$ cat src/rtl/fight_pkg.sv
// Shared encodings for the fight controller and the per-player character FSMs.
// Attack phase lengths live here so both sides agree on frame timing.
package fight_pkg;

  typedef enum logic [3:0] {
    S_IDLE                = 4'd0,
    S_LEFT                = 4'd1,
    S_RIGHT               = 4'd2,
    S_ATTACK_START        = 4'd3,
    S_ATTACK_ACTIVE       = 4'd4,
    S_ATTACK_RECOVERY     = 4'd5,
    S_ATTACK_DIR_START    = 4'd6,
    S_ATTACK_DIR_ACTIVE   = 4'd7,
    S_ATTACK_DIR_RECOVERY = 4'd8,
    S_STUN                = 4'd9
  } state_t;

  typedef enum logic [1:0] {
    S_NOHIT     = 2'd0,
    S_HITSTUN   = 2'd1,
    S_BLOCKSTUN = 2'd2
  } frame_state_t;

  localparam logic [4:0] ATK_START_LEN    = 5'd5;
  localparam logic [4:0] ATK_ACTIVE_LEN   = 5'd2;
  localparam logic [4:0] ATK_RECOVERY_LEN = 5'd16;
  localparam logic [4:0] DIR_START_LEN    = 5'd4;
  localparam logic [4:0] DIR_ACTIVE_LEN   = 5'd3;
  localparam logic [4:0] DIR_RECOVERY_LEN = 5'd15;
  localparam logic [4:0] CNT_MAX          = 5'd31;

  function automatic logic [4:0] sat_inc(input logic [4:0] v);
    return (v == CNT_MAX) ? v : v + 5'd1;
  endfunction

endpackage

$ cat src/rtl/char_position.sv
// Registered character X position: steps left or right by the forward/back
// distance for this player and clamps to the arena bounds without wrapping.
module char_position
  import fight_pkg::*;
#(
  parameter bit         PLAYER    = 1'b0,
  parameter logic [9:0] X_INIT    = 10'd160,
  parameter logic [9:0] X_MIN     = 10'd32,
  parameter logic [9:0] X_MAX     = 10'd544,
  parameter int         FWD_STEP  = 3,
  parameter int         BACK_STEP = 2
)(
  input  logic       clk,
  input  logic       rst,
  input  logic       round_init,
  input  logic       step_en,
  input  logic       step_left,
  output logic [9:0] x_pos
);

  logic [10:0] step;
  logic [10:0] x_ext;
  logic [10:0] x_up;
  logic [10:0] x_dn;
  logic [9:0]  x_next;

  // Player 1 faces right, so moving left is a back step; player 2 is mirrored.
  always_comb begin
    step   = (step_left ^ (PLAYER != 1'b0)) ? 11'(BACK_STEP) : 11'(FWD_STEP);
    x_ext  = {1'b0, x_pos};
    x_up   = x_ext + step;
    x_dn   = x_ext - step;
    x_next = x_pos;
    if (step_en) begin
      if (step_left)
        x_next = (x_ext < ({1'b0, X_MIN} + step)) ? X_MIN : x_dn[9:0];
      else
        x_next = (x_up > {1'b0, X_MAX}) ? X_MAX : x_up[9:0];
    end
  end

  always_ff @(posedge clk or posedge rst) begin
    if (rst)             x_pos <= X_INIT;
    else if (round_init) x_pos <= X_INIT;
    else                 x_pos <= x_next;
  end

endmodule

$ cat src/rtl/char_fsm.sv
// Per-player character state machine: movement/attack phases, hit/block stun
// with a controller-supplied stun length, frame counter and X position.
module char_fsm
  import fight_pkg::*;
#(
  parameter bit         PLAYER    = 1'b0,
  parameter logic [9:0] X_INIT    = 10'd160,
  parameter logic [9:0] X_MIN     = 10'd32,
  parameter logic [9:0] X_MAX     = 10'd544,
  parameter int         FWD_STEP  = 3,
  parameter int         BACK_STEP = 2
)(
  input  logic       clk,
  input  logic       rst,
  input  logic       round_init,
  input  logic       input_active,
  input  logic       btn_left,
  input  logic       btn_right,
  input  logic       btn_attack,
  input  logic       hit_in,
  input  logic       block_in,
  input  logic [4:0] load_frame,
  output logic [3:0] state,
  output logic [1:0] frame_state,
  output logic [4:0] frame_counter,
  output logic [9:0] x_pos
);

  state_t       state_q, state_d, req;
  frame_state_t fs_q, fs_d;
  logic [4:0]   cnt_q, cnt_d;
  logic [4:0]   len_q, len_d;
  logic         restart;
  logic         one_dir;
  logic         step_en, step_left;

  always_ff @(posedge clk or posedge rst) begin
    if (rst) begin
      state_q <= S_IDLE;
      fs_q    <= S_NOHIT;
      cnt_q   <= '0;
      len_q   <= '0;
    end else if (round_init) begin
      state_q <= S_IDLE;
      fs_q    <= S_NOHIT;
      cnt_q   <= '0;
      len_q   <= '0;
    end else begin
      state_q <= state_d;
      fs_q    <= fs_d;
      cnt_q   <= cnt_d;
      len_q   <= len_d;
    end
  end

  always_comb begin
    one_dir = btn_left ^ btn_right;
    if (!input_active)              req = S_IDLE;
    else if (btn_attack && one_dir) req = S_ATTACK_DIR_START;
    else if (btn_attack)            req = S_ATTACK_START;
    else if (one_dir)               req = btn_left ? S_LEFT : S_RIGHT;
    else                            req = S_IDLE;

    // The controller answers the stun with its length one frame late.
    len_d = len_q;
    if (state_q == S_STUN && cnt_q == 5'd1)
      len_d = (load_frame == 5'd0) ? 5'd1 : load_frame;

    state_d = state_q;
    fs_d    = fs_q;
    restart = 1'b0;
    if (hit_in) begin
      state_d = S_STUN;
      fs_d    = S_HITSTUN;
      restart = 1'b1;
    end else if (block_in) begin
      state_d = S_STUN;
      fs_d    = S_BLOCKSTUN;
      restart = 1'b1;
    end else begin
      case (state_q)
        S_IDLE, S_LEFT, S_RIGHT: state_d = req;
        S_ATTACK_START:
          if (cnt_q == ATK_START_LEN - 5'd1) state_d = S_ATTACK_ACTIVE;
        S_ATTACK_ACTIVE:
          if (cnt_q == ATK_ACTIVE_LEN - 5'd1) state_d = S_ATTACK_RECOVERY;
        S_ATTACK_RECOVERY:
          if (cnt_q == ATK_RECOVERY_LEN - 5'd1) state_d = req;
        S_ATTACK_DIR_START:
          if (cnt_q == DIR_START_LEN - 5'd1) state_d = S_ATTACK_DIR_ACTIVE;
        S_ATTACK_DIR_ACTIVE:
          if (cnt_q == DIR_ACTIVE_LEN - 5'd1) state_d = S_ATTACK_DIR_RECOVERY;
        S_ATTACK_DIR_RECOVERY:
          if (cnt_q == DIR_RECOVERY_LEN - 5'd1) state_d = req;
        S_STUN:
          if (cnt_q >= 5'd2 && cnt_q >= len_q) begin
            state_d = S_IDLE;
            fs_d    = S_NOHIT;
          end
        default: state_d = S_IDLE;
      endcase
    end

    cnt_d = (restart || state_d != state_q) ? 5'd0 : sat_inc(cnt_q);
  end

  always_comb begin
    step_en       = (state_q == S_LEFT) || (state_q == S_RIGHT);
    step_left     = (state_q == S_LEFT);
    state         = state_q;
    frame_state   = fs_q;
    frame_counter = cnt_q;
  end

  char_position #(
    .PLAYER    (PLAYER),
    .X_INIT    (X_INIT),
    .X_MIN     (X_MIN),
    .X_MAX     (X_MAX),
    .FWD_STEP  (FWD_STEP),
    .BACK_STEP (BACK_STEP)
  ) u_position (
    .clk        (clk),
    .rst        (rst),
    .round_init (round_init),
    .step_en    (step_en),
    .step_left  (step_left),
    .x_pos      (x_pos)
  );

endmodule

$ cat config.mk
export PLATFORM = ihp-sg13g2
export DESIGN_NAME = char_fsm
export DESIGN_NICKNAME = d
export VERILOG_FILES = /design/src/rtl/fight_pkg.sv /design/src/rtl/char_position.sv /design/src/rtl/char_fsm.sv
export SDC_FILE = /design/constraint.sdc
export NUM_CORES = 1
export LEC_CHECK = 0
export BUFFER_PORTS_ARGS = -buffer_cell sg13g2_buf_4
export CORE_AREA = 18 18 110 113
export CTS_CLUSTER_SIZE = 4
export DETAILED_ROUTE_END_ITERATION = 16
export DIE_AREA = 0 0 128 131
export PLACE_DENSITY = 0.63
export SLEW_MARGIN = 10
export SYNTH_ARGS = -nofsm -noshare
export SYNTH_HDL_FRONTEND = slang
export SYNTH_SLANG_ARGS = --single-unit
$ cat constraint.sdc
create_clock -name clk -period 4.1 [get_ports clk]
set_clock_uncertainty 0.15 [all_clocks]
set_input_delay 0.82 -clock clk [delete_from_list [all_inputs] [get_ports clk]]
set_output_delay 0.82 -clock clk [all_outputs]
set_load 0.01 [all_outputs]
; Yosys cells after proc, flatten, opt, wreduce, memory -nomap -nowiden
; Index checks and enable logic that the tools add are counted.
[word_totals]
register_bits = 26
input_bits = 14
out_inout_bits = 21
elab_cells = 80
[classes]
addsub = 4
order_cmp = 4
eq_ne = 18
mux = 35
bitwise_logic = 1
n_reduce_logical = 13
[op_table]
columns = cell, n
row1 = two-way mux 10 bit, 5
row2 = two-way mux 4 bit, 10
row3 = case mux 4 bit (8 select lines), 1
row4 = two-way mux 5 bit, 6
row5 = equality test 4 x 3 -> 1 bit (second input constant), 4
row6 = two-way mux 2 bit, 8
row7 = adder 10 x 11 -> 11 bit, 1
row8 = adder 6 x 11 -> 11 bit (first input constant), 1
row9 = > comparator 11 x 10 -> 1 bit (second input constant), 1
row10 = < comparator 10 x 11 -> 1 bit, 1
row11 = equality test 5 x 2 -> 1 bit (second input constant), 2
row12 = equality test 5 x 4 -> 1 bit (second input constant), 2
row13 = subtractor 10 bit, 1
row14 = equality test 4 x 2 -> 1 bit (second input constant), 2
row15 = equality test 4 bit (second input constant), 2
row16 = nonzero test 4 bit, 2
row17 = two-way mux 3 bit, 2
row18 = adder 5 x 1 -> 5 bit (second input constant), 1
row19 = equality test 5 x 1 -> 1 bit (second input constant), 1
row20 = equality test 5 x 3 -> 1 bit (second input constant), 1
row21 = equality test 5 bit (second input constant), 1
row22 = >= comparator 5 x 2 -> 1 bit (second input constant), 1
row23 = >= comparator 5 bit, 1
row24 = logical NOT 5 bit, 1
row25 = 11 further kinds, 17

; Depth between registers and ports, before layout
; Gate-level depths: netlist of run 1.
[depth]
ltp_word = 13
depth_mapped = 8
ltp_nobuf = 7

; Cells and area by module
; From an unflattened synthesis of run 1, not the netlist that was laid out.
[unflattened]
hier_cells = 311
area_unflattened_um2 = 4120.2
[by_module_without_submodules]
columns = mod, n_inst, cells_per_inst, area_each_um2, seq_area_each_um2
row1 = char_fsm, 1, 176, 2434.8, 783.8
row2 = char_position, 1, 135, 1685.4, 489.9

; Least setup slack after synthesis of run 1
; OpenSTA, ideal clock, no wires.
[synth_path]
path_type = input-to-reg
from = input hit_in
to = register cnt_q[0] (netlist: frame_counter[0])
setup_time_ps = 142
arrival_time_ps = 1533
path_slack_ps = 2275
path_stages = 5
n_path_buf = 0
cell_sequence = or2_1 a221oi_1 nand3_1 mux2_2 nor4_1
[synth_via]
elab_chain_len = 5
elab_cells_between_ends = 7
classes_between = eq/ne: 2 / mux: 4 / reduce/logical: 1
[synth_rtl]
columns = element, line_no
row1 = from (decl), char_fsm.sv:20  ; input logic hit_in,
row2 = two-way mux 4 bit, char_fsm.sv:72  ; if (hit_in) begin
row3 = inequality test 4 bit, char_fsm.sv:104  ; cnt_d = (restart || state_d != state_q) ? 5'd0 : sat_inc(cnt_q);
row4 = logical OR 1 bit (*), char_fsm.sv:104
row5 = two-way mux 5 bit, char_fsm.sv:104
row6 = two-way mux 5 bit, char_fsm.sv:43  ; end else if (round_init) begin
row7 = to (signal assigned), char_fsm.sv:51  ; cnt_q <= cnt_d;
row8 = to (decl), char_fsm.sv:31  ; logic [4:0] cnt_q, cnt_d;
; Every way passes the cells marked *; elsewhere a longest branch is shown, timed or not.
; A chain may end at the register's enable or synchronous reset.

; Worst setup path after layout of run 1
[layout_path]
from = input btn_left
to = register cnt_q[2] (netlist: frame_counter[2])
[layout_via]
elab_chain_len = 13
elab_cells_between_ends = 17
classes_between = eq/ne: 2 / mux: 12 / bitwise: 1 / reduce/logical: 2
[layout_rtl]
columns = element, line_no
row1 = from (decl), char_fsm.sv:17  ; input logic btn_left,
row2 = two-way mux 2 bit or bitwise XOR 1 bit (tied branches), "char_fsm.sv:61, char_fsm.sv:57"
row3 = two-way mux 2 bit, char_fsm.sv:61  ; else if (one_dir) req = btn_left ? S_LEFT : S_RIGHT;
row4 = two-way mux 2 bit, char_fsm.sv:60  ; else if (btn_attack) req = S_ATTACK_START;
row5 = two-way mux 3 bit (*), char_fsm.sv:59  ; else if (btn_attack && one_dir) req = S_ATTACK_DIR_START;
row6 = two-way mux 3 bit (*), char_fsm.sv:58  ; if (!input_active) req = S_IDLE;
row7 = "two-way mux 4 bit, on equally long branches", "char_fsm.sv:94, char_fsm.sv:88"
row8 = case mux 4 bit (8 select lines) (*), char_fsm.sv:81  ; case (state_q)
row9 = two-way mux 4 bit (*), char_fsm.sv:76  ; end else if (block_in) begin
row10 = two-way mux 4 bit (*), char_fsm.sv:72
row11 = inequality test 4 bit (*), char_fsm.sv:104
row12 = logical OR 1 bit (*), char_fsm.sv:104
row13 = two-way mux 5 bit, char_fsm.sv:104
row14 = two-way mux 5 bit, char_fsm.sv:43
; Marked as above.

==> results of run 1 <==
==> cells in the final DEF, fill, tap and decap left out, types with 6 or more instances in the layout <==
| cell type | instances |
|---|---|
| sg13g2_nand4_1 | 9 |
| sg13g2_a21oi_1 | 23 |
| sg13g2_nor4_1 | 11 |
| sg13g2_nor3_1 | 6 |
| sg13g2_a22oi_1 | 6 |
| sg13g2_and2_1 | 8 |
| sg13g2_nor2b_1 | 12 |
| sg13g2_nand2_1 | 12 |
| sg13g2_or3_1 | 6 |
| sg13g2_inv_1 | 13 |
| sg13g2_dfrbpq_1 | 26 |
| sg13g2_buf_4 | 39 |
| sg13g2_o21ai_1 | 34 |
| sg13g2_nand3_1 | 15 |
| sg13g2_nor2_1 | 24 |
| sg13g2_nand2b_1 | 16 |
| sg13g2_buf_1 | 19 |
==> logic make-up (layout without fill, tap and decap cells) <==
family / count (synthesis) / count (layout)
xor+xnor: 4 / 4
compound gates: 71 / 71
mux: 6 / 6
flops: 26 / 26
buf+inv: 24 / 72
simple gates: 136 / 136
==> where the power goes <==
part	switching, W	internal [W]
combinational	0.0000620	0.0000466
sequential	0.0000130	0.000357
clock	0.0000568	0.0000466
==> per-layer routing <==
metal | vias up | share of wire [%] | GRT usage, % | routed length, um
Metal3 | 50 | 49 | 11.4 | 3750
Metal1 | 1072 | - | - | -
Metal2 | 915 | 48 | 14.6 | 3710
Metal4 | 2 | 2.9 | 0.110 | 223
Metal5 | - | 0.039 | 0 | 3
==> flip-flops by register name (all words and copies together) (netlist names) <==
register / flops
len_q: 5
frame_counter: 5
frame_state: 2
state: 4
u_position.x_pos: 10
==> cells in the mapped netlist, drive strengths merged, types with 9 or more instances <==
cell / n / area, um^2
inv: 12 / 67.1
o21ai: 34 / 308
nand2: 12 / 87.1
dfrbpq: 26 / 1270
nand4: 9 / 98.0
a21oi: 23 / 209
nand3: 15 / 136
nand2b: 18 / 174
nor2: 26 / 196
nor2b: 13 / 122
nor4: 12 / 142
buf: 12 / 187
==> stage by stage <==
step / area [um^2] / instances / hold slack [ns] / worst slack, ns / total power [W]
2_1_floorplan: 3680 / 267 / 0.156 / 2.28 / 0.000439
5_1_grt: 4210 / 315 / 0.200 / 2.09 / 0.000609
3_5_place_dp: 4130 / 308 / 0.159 / 2.08 / 0.000483
6_report: 4210 / 315 / 0.170 / 2.27 / 0.000583
3_3_place_gp: 4130 / 308 / 0.157 / 2.10 / 0.000482
4_1_cts: 4210 / 315 / 0.173 / 2.28 / 0.000587
==> critical path, cell delays in order <==
cell	delay (ns)
sg13g2_buf_4	0.08
sg13g2_xor2_1	0.10
sg13g2_nand3_1	0.12
sg13g2_or3_1	0.16
sg13g2_nand3_1	0.05
sg13g2_nand4_1	0.22
sg13g2_nor4_1	0.18
==> cell type report <==
type                            count  area share (%)
Multi-Input combinational cell    217            51.2
Clock inverter                      2           0.259
Sequential cell                    26            30.3
Clock buffer                        5            1.72
Timing Repair Buffer               53            15.0
Inverter                           12            1.59
==> worst paths after layout <==
path                            slack [ns]                         start  cells past startpoint                            to
worst max-delay path                  2.27                      btn_left                      7  frame_counter[2]$_DFFE_PP0P_
worst min-delay path                  0.17    frame_state[1]$_DFFE_PP0P_                      2    frame_state[1]$_DFFE_PP0P_
worst max register to register        2.28  frame_counter[0]$_DFFE_PP0P_                      8  frame_counter[2]$_DFFE_PP0P_
worst min register to register        0.17    frame_state[1]$_DFFE_PP0P_                      2    frame_state[1]$_DFFE_PP0P_
max in group asynchronous             2.49                           rst                      4            state[2]$_DFF_PP0_
min in group asynchronous             0.78                           rst                      2          len_q[4]$_DFFE_PP0P_
==> results summary, run 1 <==
The run finished with clean final reports. The first-pass iteration count of the detailed router is 4. The count of vias placed by the detailed router is around 2000.

Dividing total power by cell area gives a power density of ~140 mW/mm^2. The ratio of cells with drive above 1 in the final layout came out at 15.6%. For this run the aggregate overflow at the end of global routing stands at 0. The die height is about 130 um.

The synthesized netlist cell count is 267. STA classifies the critical path startpoint as a primary input. The total length of routed wires came out at 7680 um. The count of different cell masters after synthesis came out at 34. The total global-route track usage came out at 6.47%. Dividing the final minimum period by the clock period gives 44.8%. Among all flip-flop cells after synthesis, the most frequent one is sg13g2_dfrbpq_1.

The post-synthesis area per instance is 13.8 um^2. Across the VDD grid, the largest voltage drop is 979 uV. The area of the mapped netlist is between 0.003 and 0.004 mm^2. The area of the core region is 0.00832 mm^2.

The pin count of the biggest net entering global routing came out at 9. The first global-routing pass estimated roughly 12000 um of wire. The initial antenna violation count is 0. The remaining antenna violation count came out at 0.

STA classifies the critical path endpoint as a register. The later pin in the worst-skew pair is clocked with a latency of around 0.20 ns. The number of maximum-capacitance violations came out at 0. Setup repair after global routing left no endpoint under its margin. Once layout is complete, the utilization of the core stands at approximately half. The number of levels in the clock H-tree came out at 2.

The number of buffers added to fix hold violations after cts is 0. The floorplan has 24 rows. The dominant combinational cell family by area after synthesis is simple AND/OR/NAND/NOR gates. The post-CTS setup buffer count is 0. The number of storage elements in the synthesis netlist is 26.

At the pin with the least slew margin, the transition time is roughly 0.43 ns. Counting the buffers created by CTS gives 5. Setup violations remaining at the end of the flow were counted as 0. Counting along the longest clock path gives a buffer depth of 2.

The synthesized net count came out at 281. The shortest period the worst path allows came out at between 1.5 and 2 ns. The post-detailed-route wirelength per cell came out at 24.4 um. Setup total negative slack on the finished layout was measured at 0 ns. For this configuration, the core starts out at a cell density of between 40 and 50%.

The sequential cell area came out at ~0.0013 mm^2. The clock-pin slew on the worst setup and hold paths came out at approximately 0.050 ns. For this block, the initial DRC count from the detailed router was between 100 and 150.

The number of max-fanout violations in the final report came out at 0. In this run the worst path has a maximum fanout of 5. The count of synthesis-stage warnings from yosys came out at 1. By startpoint and endpoint, the worst setup path is classified as in -> reg. The area enclosed by the die boundary came out at approximately 0.017 mm^2. The post-cts repair resize count came out at 0. The share of the yosys chip area belonging to registers came out at around a third. The static leakage came out at approximately 270 nW.

The via count of the first global-routing pass came out at ~2100. The number of hold-slack violations in the final timing report was 0. The required arrival time at the worst endpoint is roughly 4.0 ns. After detailed routing, the number of remaining DRC violations is 0. The relative slew slack is approximately 83%. The number of max-slew violations in the final report is 0. The clock net in this run drives a total of 26 sinks. The number of diodes added for antenna fixing came out at 0. In this run the worst hold path is classified as reg -> reg. For this floorplan the total number of well-tap instances is 0.

35 I/O pins were placed. The half-perimeter wire length of the detailed placement result came out at roughly 6200 um. TritonCTS built the clock tree. The post-synthesis compound-gate area fraction is about a fifth. The xor and xnor area share after synthesis is 1.58%.

The number of nets in the final layout came out at roughly 330. The final RePlAce weighted congestion came out at around 0.5. Based on the critical path, the design can be clocked at up to 545 MHz. Compared with the post-synthesis result, the final layout area differs by 14.3%. The die is roughly 130 um wide.

Multiplexer cells account for about 3% of the synthesized area. The count of input and output buffers came out at 34. Dividing the detail-routed via count by the number of cells gives between 6 and 7. Clock tree synthesis selected as its root buffer the cell sg13g2_buf_4. The area share of and/or/nand/nor cells after synthesis came out at between 30% and 40%. The arrival time at the worst endpoint came out at roughly 1.7 ns. The number of inserted filler cells in the final layout is 513. The multi-input gate area in the final layout came out at about 0.0022 mm^2.
No activity file was read; power rests on OpenSTA's default activity.
==> run 2, diff against run 1 <==
--- a/config.mk
+++ b/config.mk
@@ -5,12 +5,13 @@
 export SDC_FILE = /design/constraint.sdc
 export NUM_CORES = 1
 export LEC_CHECK = 0
+export ABC_AREA = 1
 export BUFFER_PORTS_ARGS = -buffer_cell sg13g2_buf_4
-export CORE_AREA = 18 18 110 113
+export CORE_AREA = 18 18 107 110
 export CTS_CLUSTER_SIZE = 4
 export DETAILED_ROUTE_END_ITERATION = 16
-export DIE_AREA = 0 0 128 131
-export PLACE_DENSITY = 0.63
+export DIE_AREA = 0 0 125 128
+export PLACE_DENSITY = 0.64
 export SLEW_MARGIN = 10
 export SYNTH_ARGS = -nofsm -noshare
 export SYNTH_HDL_FRONTEND = slang
==> constraint.sdc (replaced) <==
create_clock -name clk -period 1.8 [get_ports clk]
set_clock_uncertainty 0.15 [all_clocks]
set_input_delay 0.36 -clock clk [delete_from_list [all_inputs] [get_ports clk]]
set_output_delay 0.36 -clock clk [all_outputs]
set_load 0.01 [all_outputs]
==> run 2 against run 1 <==
Net effect:
- first-iteration DRC count is 34% lower
- global-route usage down 0.45 points
- die area down 4.6%
- combinational power is 59% higher
- via count is 5.3% lower
- critical path depth rose by 9
- area after synthesis fell by 6.7%
- worst setup slack worse by 2.1 ns
- utilization rose by 1.3 points
- routed wire length is 13% lower
- critical endpoint is now u_position.x_pos[8]$_DFFE_PP0P_
- highest routed layer is now Metal4
==> results summary, run 2 <==
The number of clock sinks came out at 26. More flip-flops sit in one register than any other, and that register is u_position.x_pos. The largest total area in the synthesized netlist belongs to sg13g2_dfrbpq_1. Of the cells placed in the final design, the portion with a size suffix greater than 1 is approximately a fifth. The most common library cell in the layout ignoring fill and taps is sg13g2_nand2_1. The number of flip-flops in the largest register came out at 10. Max-cap violations in this run came to 0. In this run the power density over the cells is a little under 300 mW/mm^2. The worst pin sits at a relative slew slack of 90.3%.

The minimum setup slack in the final design came out at approximately 0.16 ns. Traced cell by cell, the critical path runs through inv_2 > nor2_2 > nand2_2 > buf_2 > a21oi_1 > nor2_2 > nand2b_2 > nor2_2 > nor2_1 > inv_1 > a21oi_2 > buf_8 > nand3_1 > nand2_1 > nand2_1 > nand2_1. The flow ran to the end, and the final reports show no timing, DRC or antenna violations. The number of max-slew violations in the final report is 0. STA puts the critical path data arrival time at 1.57 ns. The final RePlAce weighted congestion came out at about 0.48. The share of the synthesized area in the top cell type is 37.1%. The number of nets in the final layout is ~350. The post-synthesis area per instance came out at 12.2 um^2. The transition time at the pin with the least slew margin is approximately 0.24 ns.

The wire-length estimate of the detail-placed layout is roughly 5500 um. Among all flip-flop cells after synthesis, the most frequent one is sg13g2_dfrbpq_1. The total length of routed wires came out at 6650 um. Counting I/O delays and the setup requirement, the final critical path takes between 1.5 and 2 ns. The clock-pin slew on the worst setup and hold paths came out at around 0.050 ns. The static leakage is ~250 nW. The number of storage elements in the synthesis netlist came out at 26. 0 antenna diodes ended up in the layout.

The top cell types in the final layout, fill and taps aside, are sg13g2_nand2_1, sg13g2_buf_4, sg13g2_inv_1. The via count of the first global-routing pass came out at roughly 1900. The DRC violation total after the first TritonRoute iteration is 86. The worst setup path is of the reg -> reg kind.

For this block, the via count after detailed routing is ~1900. The number of DRC violations after detailed routing came out at 0. The leading cell type by number of instances after synthesis is sg13g2_nand2_1. The maximum number of buffers from clock root to sink is 2. At the worst endpoint, the required time is between 1.5 and 2 ns. In this run the cell area of the synthesized design comes to 0.00344 mm^2. The number of core rows came out at 24. The highest cell delay on the worst timing path came out at 0.24 ns.

By count the netlist is led by sg13g2_nand2_1, sg13g2_inv_1, sg13g2_o21ai_1. The cell family contributing the most delay on the critical path is simple AND/OR/NAND/NOR gates. The global-route wire length before repair came out at approximately 11000 um. After filler insertion, the fill cell instance count of the layout stands at between 500 and 600. The final clock period utilization by the worst path is 91.3%. The final setup violation count is 0. The number of levels in the clock H-tree is 2. The share of the yosys chip area belonging to registers came out at a little under two fifths. The total I/O pin count is 35.

The synthesized net count came out at just under 300. The cell count after synthesis came out at approximately 280. The number of max-fanout violations in the final report came out at 0. The count of input and output buffers is 34. The CTS tree is done. Summed over all layers, the global routing overflow is 0.

By area the synthesized netlist is led by sg13g2_dfrbpq_1, sg13g2_nand2_1, sg13g2_o21ai_1. The horizontal die dimension came out at 125 um. The total negative setup slack is 0 ns. The critical path's slowest cell is sg13g2_dfrbpq_2. The critical path capture point type is a register. The maximum fanout along the worst path is 8. The pin count of the biggest net entering global routing is 9. The worst slack at placement came out at about 0.052 ns.

The design received a total of 0 well taps at floorplan. The count of synthesis-stage warnings from yosys is 1. The area growth from synthesis to layout is 21.0%. Derived from the worst setup path, the maximum achievable clock frequency is ~610 MHz.

The final cell count without fillers came out at around 340. The area of the core region came out at 0.00801 mm^2. The number of hold-slack violations in the final timing report was 0. The floorplan step defined a die boundary enclosing approximately 0.016 mm^2.

The initial antenna violation count is 0. Setup repair after global routing left no endpoint under its margin. The worst reg-to-reg setup slack came out at about 0.16 ns. The first-pass iteration count of the detailed router is 4. In this run the worst hold path is classified as reg -> reg. The clock network latency to the later pin of the worst-skew pair came out at ~0.19 ns. The count of nets left with antenna violations once routing finished came out at 0.

The netlist uses 24 different library cells. The initial utilization of the core area, before any placement, comes to between 40 and 50%. The ratio of routed vias to standard cells is about 5.7. The total placed cells including tap cells is 326. The die height came out at 128 um. The maximum VDD drop came out at 2230 uV. After detailed routing, the average wire length per cell comes to between 15 and 20 um. Global routing used about 6% of the available tracks.

The critical path startpoint category is a register. CTS placed an instance of sg13g2_buf_4 at the clock tree root. TritonCTS created 5 clock buffers.

The number of buffers and inverters on the critical path is 4.
## run 2: path summary, 6_finish.rpt
kind / from / end / depth (start not counted)
setup / recovery: state[0]$_DFF_PP0_ / u_position.x_pos[8]$_DFFE_PP0P_ / 16
max in group asynchronous: rst / u_position.x_pos[1]$_DFFE_PP0P_ / 4
hold reg to reg: len_q[1]$_DFFE_PP0P_ / len_q[1]$_DFFE_PP0P_ / 2
hold / removal: len_q[1]$_DFFE_PP0P_ / len_q[1]$_DFFE_PP0P_ / 2
min in group asynchronous: rst / u_position.x_pos[9]$_DFFE_PP0P_ / 2
setup reg to reg: state[0]$_DFF_PP0_ / u_position.x_pos[8]$_DFFE_PP0P_ / 16
## run 2: power by group
part	internal [W]	switching, W
sequential	0.000800	0.0000151
clock	0.000106	0.000126
combinational	0.0000794	0.0000934
total	0.000985	0.000235
## run 2: layout make-up
type                       instances  area, um^2  share of cell area (%)
inverter                          38         212                    5.10
clock buffer                       5        72.6                    1.75
sequential                        26        1280                    30.8
timing repair buffer              50         633                    15.2
multi-input combinational        216        1950                    46.9
clock inverter                     2        10.9                   0.262
## run 2: cell families after synthesis
family | after synthesis | share of synthesized area [%]
buffers and inverters | 39 | 6.39
AOI/OAI and AO/OA | 44 | 11.9
DFF | 26 | 37.1
and+or+nand+nor | 161 | 40.0
xor gates and xnor gates | 11 | 4.65
## run 2: layer usage
metal / track usage (%) / routed length (um) / vias to the layer above
Metal1: - / - / 1045
Metal2: 16.0 / 3710 / 859
Metal3: 9.08 / 2800 / 27
Metal4: 0 / 140 / 0
Metal5: 0 / 0 / -
## run 2: worst register-to-register path, stage by stage (launching register included)
cell and delay (ns):
sg13g2_dfrbpq_2 0.24, sg13g2_inv_2 0.04, sg13g2_nor2_2 0.08, sg13g2_nand2_2 0.08, sg13g2_buf_2 0.11, sg13g2_a21oi_1 0.12
sg13g2_nor2_2 0.08, sg13g2_nand2b_2 0.05, sg13g2_nor2_2 0.04, sg13g2_nor2_1 0.08, sg13g2_inv_1 0.05, sg13g2_a21oi_2 0.08
sg13g2_buf_8 0.10, sg13g2_nand3_1 0.08, sg13g2_nand2_1 0.05, sg13g2_nand2_1 0.05, sg13g2_nand2_1 0.04
## run 2: repair_timing
item	4_1_cts	5_1_grt
hold buffers	0	0
setup buffers	0	4
endpoints found under the setup margin	0	13
resized for setup	0	5
## run 2: metrics by stage
| step | hold WS (ns) | utilization (%) | area [um^2] | total power, W |
|---|---|---|---|---|
| 2_1_floorplan | 0.118 | - | 3440 | 0.000926 |
| 3_3_place_gp | 0.130 | 50.1 | 4020 | 0.000994 |
| 3_5_place_dp | 0.132 | 50.1 | 4020 | 0.000994 |
| 4_1_cts | 0.146 | 51.2 | 4100 | 0.00123 |
| 5_1_grt | 0.147 | 51.9 | 4160 | 0.00128 |
| 6_report | 0.140 | 51.9 | 4160 | 0.00122 |
==> run 3, diff against run 2 <==
--- a/config.mk
+++ b/config.mk
@@ -7,11 +7,13 @@
 export LEC_CHECK = 0
 export ABC_AREA = 1
 export BUFFER_PORTS_ARGS = -buffer_cell sg13g2_buf_4
-export CORE_AREA = 18 18 107 110
+export CELL_PAD_IN_SITES_DETAIL_PLACEMENT = 0
+export CELL_PAD_IN_SITES_GLOBAL_PLACEMENT = 1
+export CORE_AREA = 18 18 109 112
 export CTS_CLUSTER_SIZE = 4
 export DETAILED_ROUTE_END_ITERATION = 16
-export DIE_AREA = 0 0 125 128
-export PLACE_DENSITY = 0.64
+export DIE_AREA = 0 0 127 130
+export PLACE_DENSITY = 0.79
 export SLEW_MARGIN = 10
 export SYNTH_ARGS = -nofsm -noshare
 export SYNTH_HDL_FRONTEND = slang
==> run 3 against run 2 <==
Net effect:
- utilization down 1.1 points
- routed wire length up 5.8%
- critical path depth fell by 2
- flip-flop and latch count unchanged
- worst setup slack improved by 0.012 ns
- first-iteration DRC count rose by 42%
- register-to-register slack barely moved
- worst hold slack gained 0.0020 ns
- largest cell class unchanged
- largest power group unchanged
- highest routed layer unchanged
==> results summary, run 3 (synthesized netlist as in run 2, its figures left out) <==
The run finished with clean final reports. The via count of the first global-routing pass is ~2000. The path with the worst hold slack has its endpoint at len_q[1]$_DFFE_PP0P_. TritonCTS built the clock tree. The number of diodes added for antenna fixing is 0. The pin count of the biggest net entering global routing came out at 9. The ratio of cells with drive above 1 in the final layout came out at a little under a fifth.

The global-route wire length before repair came out at 11600 um. The horizontal die dimension is about 130 um. The library cell used most frequently in the layout, excluding fill and tap cells, is sg13g2_nand2_1. The root buffer cell chosen for the clock tree is sg13g2_buf_4.

The critical register-to-register path endpoint is u_position.x_pos[2]$_DFFE_PP0P_. IR analysis of the VDD net gives a maximum drop of between 3000 and 4000 uV. The required arrival time at the worst endpoint came out at between 1.5 and 2 ns. The critical path capture point type is a register.

The worst hold path begins at len_q[1]$_DFFE_PP0P_. The final clock period utilization by the worst path is between 90 and 100%. In the layout the commonest cells are sg13g2_nand2_1, sg13g2_buf_4, sg13g2_inv_1.

After clock tree synthesis, the clock-pin slew on the worst setup and hold paths is about 0.050 ns. The relative slew slack is a little under nine tenths. The half-perimeter wire length of the detailed placement result came out at 5600 um. The area of the core region came out at 0.00823 mm^2. The post-detailed-route wirelength per cell came out at approximately 21 um. Row generation in the floorplan step produced 24 rows. The count of input and output buffers came out at 34. The setup path with the least slack is of type reg -> reg.

The number of max-slew violations in the final report came out at 0. More flip-flops sit in one register than any other, and that register is u_position.x_pos. The transition time at the pin with the least slew margin came out at 0.376 ns.

Setup repair after global routing left no endpoint under its margin. The layout overhead on the synthesized area is 21.6%. The worst slack at placement came out at 0.0931 ns.

The power after layout came out at approximately 0.0012 W. The shortest period the worst path allows is between 1.5 and 2 ns. The power per standard cell area is between 200 and 300 mW/mm^2.

Pin placement for this block handled 35 I/O pins. The tree built by TritonCTS fans out to 26 sinks. The ratio of routed vias to standard cells is between 5 and 6. The total length of routed wires came out at 7040 um. The total global-route track usage is under 10%. The number of inserted filler cells in the final layout is about 530.

The area enclosed by the die boundary is between 0.015 and 0.02 mm^2. The die is between 100 and 150 um tall. At the worst endpoint, the arrival time is approximately 1.6 ns. For this floorplan the total number of well-tap instances is 0. The tool flagged a number of max-cap violations equal to 0. Of all nets on the critical path, the largest fanout is 8.

The maximum number of buffers from clock root to sink is 2. The total negative setup slack is 0 ns. The highest attainable clock frequency came out at 613 MHz. The number of hold-slack violations in the final timing report is 0. The remaining antenna violation count came out at 0. The first detailed-routing pass ran for 4 iterations. The worst setup path is launched from a register. The class of the worst hold path is reg -> reg.

The number of max-fanout violations in the final report was 0. The startpoint identified for the worst register-to-register timing path is state[1]$_DFF_PP0_. The number of flip-flops in the largest register is 10. The number of nets in the final layout came out at about 360. The clock network latency to the later pin of the worst-skew pair is around 0.20 ns.

The number of DRC violations after detailed routing came out at 0. The DRC violation total after the first TritonRoute iteration is ~120. The overall overflow remaining after global route is 0. The initial core utilization is 41.8%. The count of vias placed by the detailed router is between 1500 and 2000. The number of levels in the clock H-tree came out at 2. Setup violations remaining at the end of the flow were counted as 0. The setup check on the worst reg-to-reg path leaves a slack of around 0.17 ns. The minimum setup slack in the final design is 0.168 ns. At the end of routability-driven placement, the weighted congestion stood at between 0.4 and 0.5. The number of buffers created by CTS came out at 5.

The worst-case reg-to-reg path depth came out at 14. The initial antenna violation count was 0. The launch point of the critical path is state[1]$_DFF_PP0_. The number of instances on the worst hold path is 2. The static leakage is 267 nW.
==> run 3: changes by cell type in the layout (fill, tap and decap cells not counted), sizes merged <==
cell / previous run / this run
buf: 55 / 60
==> run 3: how the worst max path moves through the flow <==
stage	end	slack, ns	cells past startpoint
6_report	u_position.x_pos[2]$_DFFE_PP0P_	0.17	14
5_1_grt	frame_counter[0]$_DFFE_PP0P_	0.0003	10
4_1_cts	u_position.x_pos[8]$_DFFE_PP0P_	0.07	14
3_5_place_dp	u_position.x_pos[8]$_DFFE_PP0P_	0.09	14
3_3_place_gp	u_position.x_pos[8]$_DFFE_PP0P_	0.12	14
2_1_floorplan	u_position.x_pos[8]$_DFFE_PP0P_	0.36	14
==> run 3: layout make-up <==
type                    count  area, um^2  area share, %
inverters                  38         212           5.08
clock buffers               5        72.6           1.74
flip-flops and latches     26        1280           30.5
clock inverters             2        10.9          0.261
multi-input cells         216        1940           46.5
repair buffers             55         664           15.9
==> run 3: timing repair <==
action | CTS | global route
setup buffers | 0 | 6
hold buffers | 0 | 0
resized for setup | 0 | 1
setup endpoints to repair | 0 | 12
==> run 3: where the power goes <==
part	switching, W	internal [W]
clock network	0.000136	0.000106
logic	0.0000961	0.0000780
registers	0.0000151	0.000799
==> run 3: per-stage QoR <==
step                      instance area [um^2]  std cells  hold slack (ns)  util [%]
after floorplan                           3440        281            0.118         -
after global placement                    4030        329            0.130      49.0
after detailed placement                  4030        329            0.134      49.0
after CTS                                 4120        336            0.148      50.0
after global routing                      4180        342            0.156      50.8
final                                     4180        342            0.142      50.8
==> run 3: per-layer routing <==
layer | wire length [um] | track usage (%)
Metal2 | 3450 | 13.7
Metal3 | 3500 | 11.0
Metal4 | 90 | 0
Metal5 | 0 | 0
==> run 3: worst max-delay path, cell delays in order, from the launching register on <==
cell,delay (ns)
sg13g2_dfrbpq_1,0.27
sg13g2_nor2_2,0.09
sg13g2_nand2_2,0.08
sg13g2_nand2_2,0.08
sg13g2_nand2_2,0.04
sg13g2_nand3_1,0.14
sg13g2_o21ai_1,0.16
sg13g2_nand3_1,0.09
sg13g2_nand2_1,0.06
sg13g2_nand2_2,0.05
sg13g2_buf_2,0.12
sg13g2_nand3_1,0.05
sg13g2_nand2_1,0.05
sg13g2_nand2_1,0.04
sg13g2_nand2_1,0.05
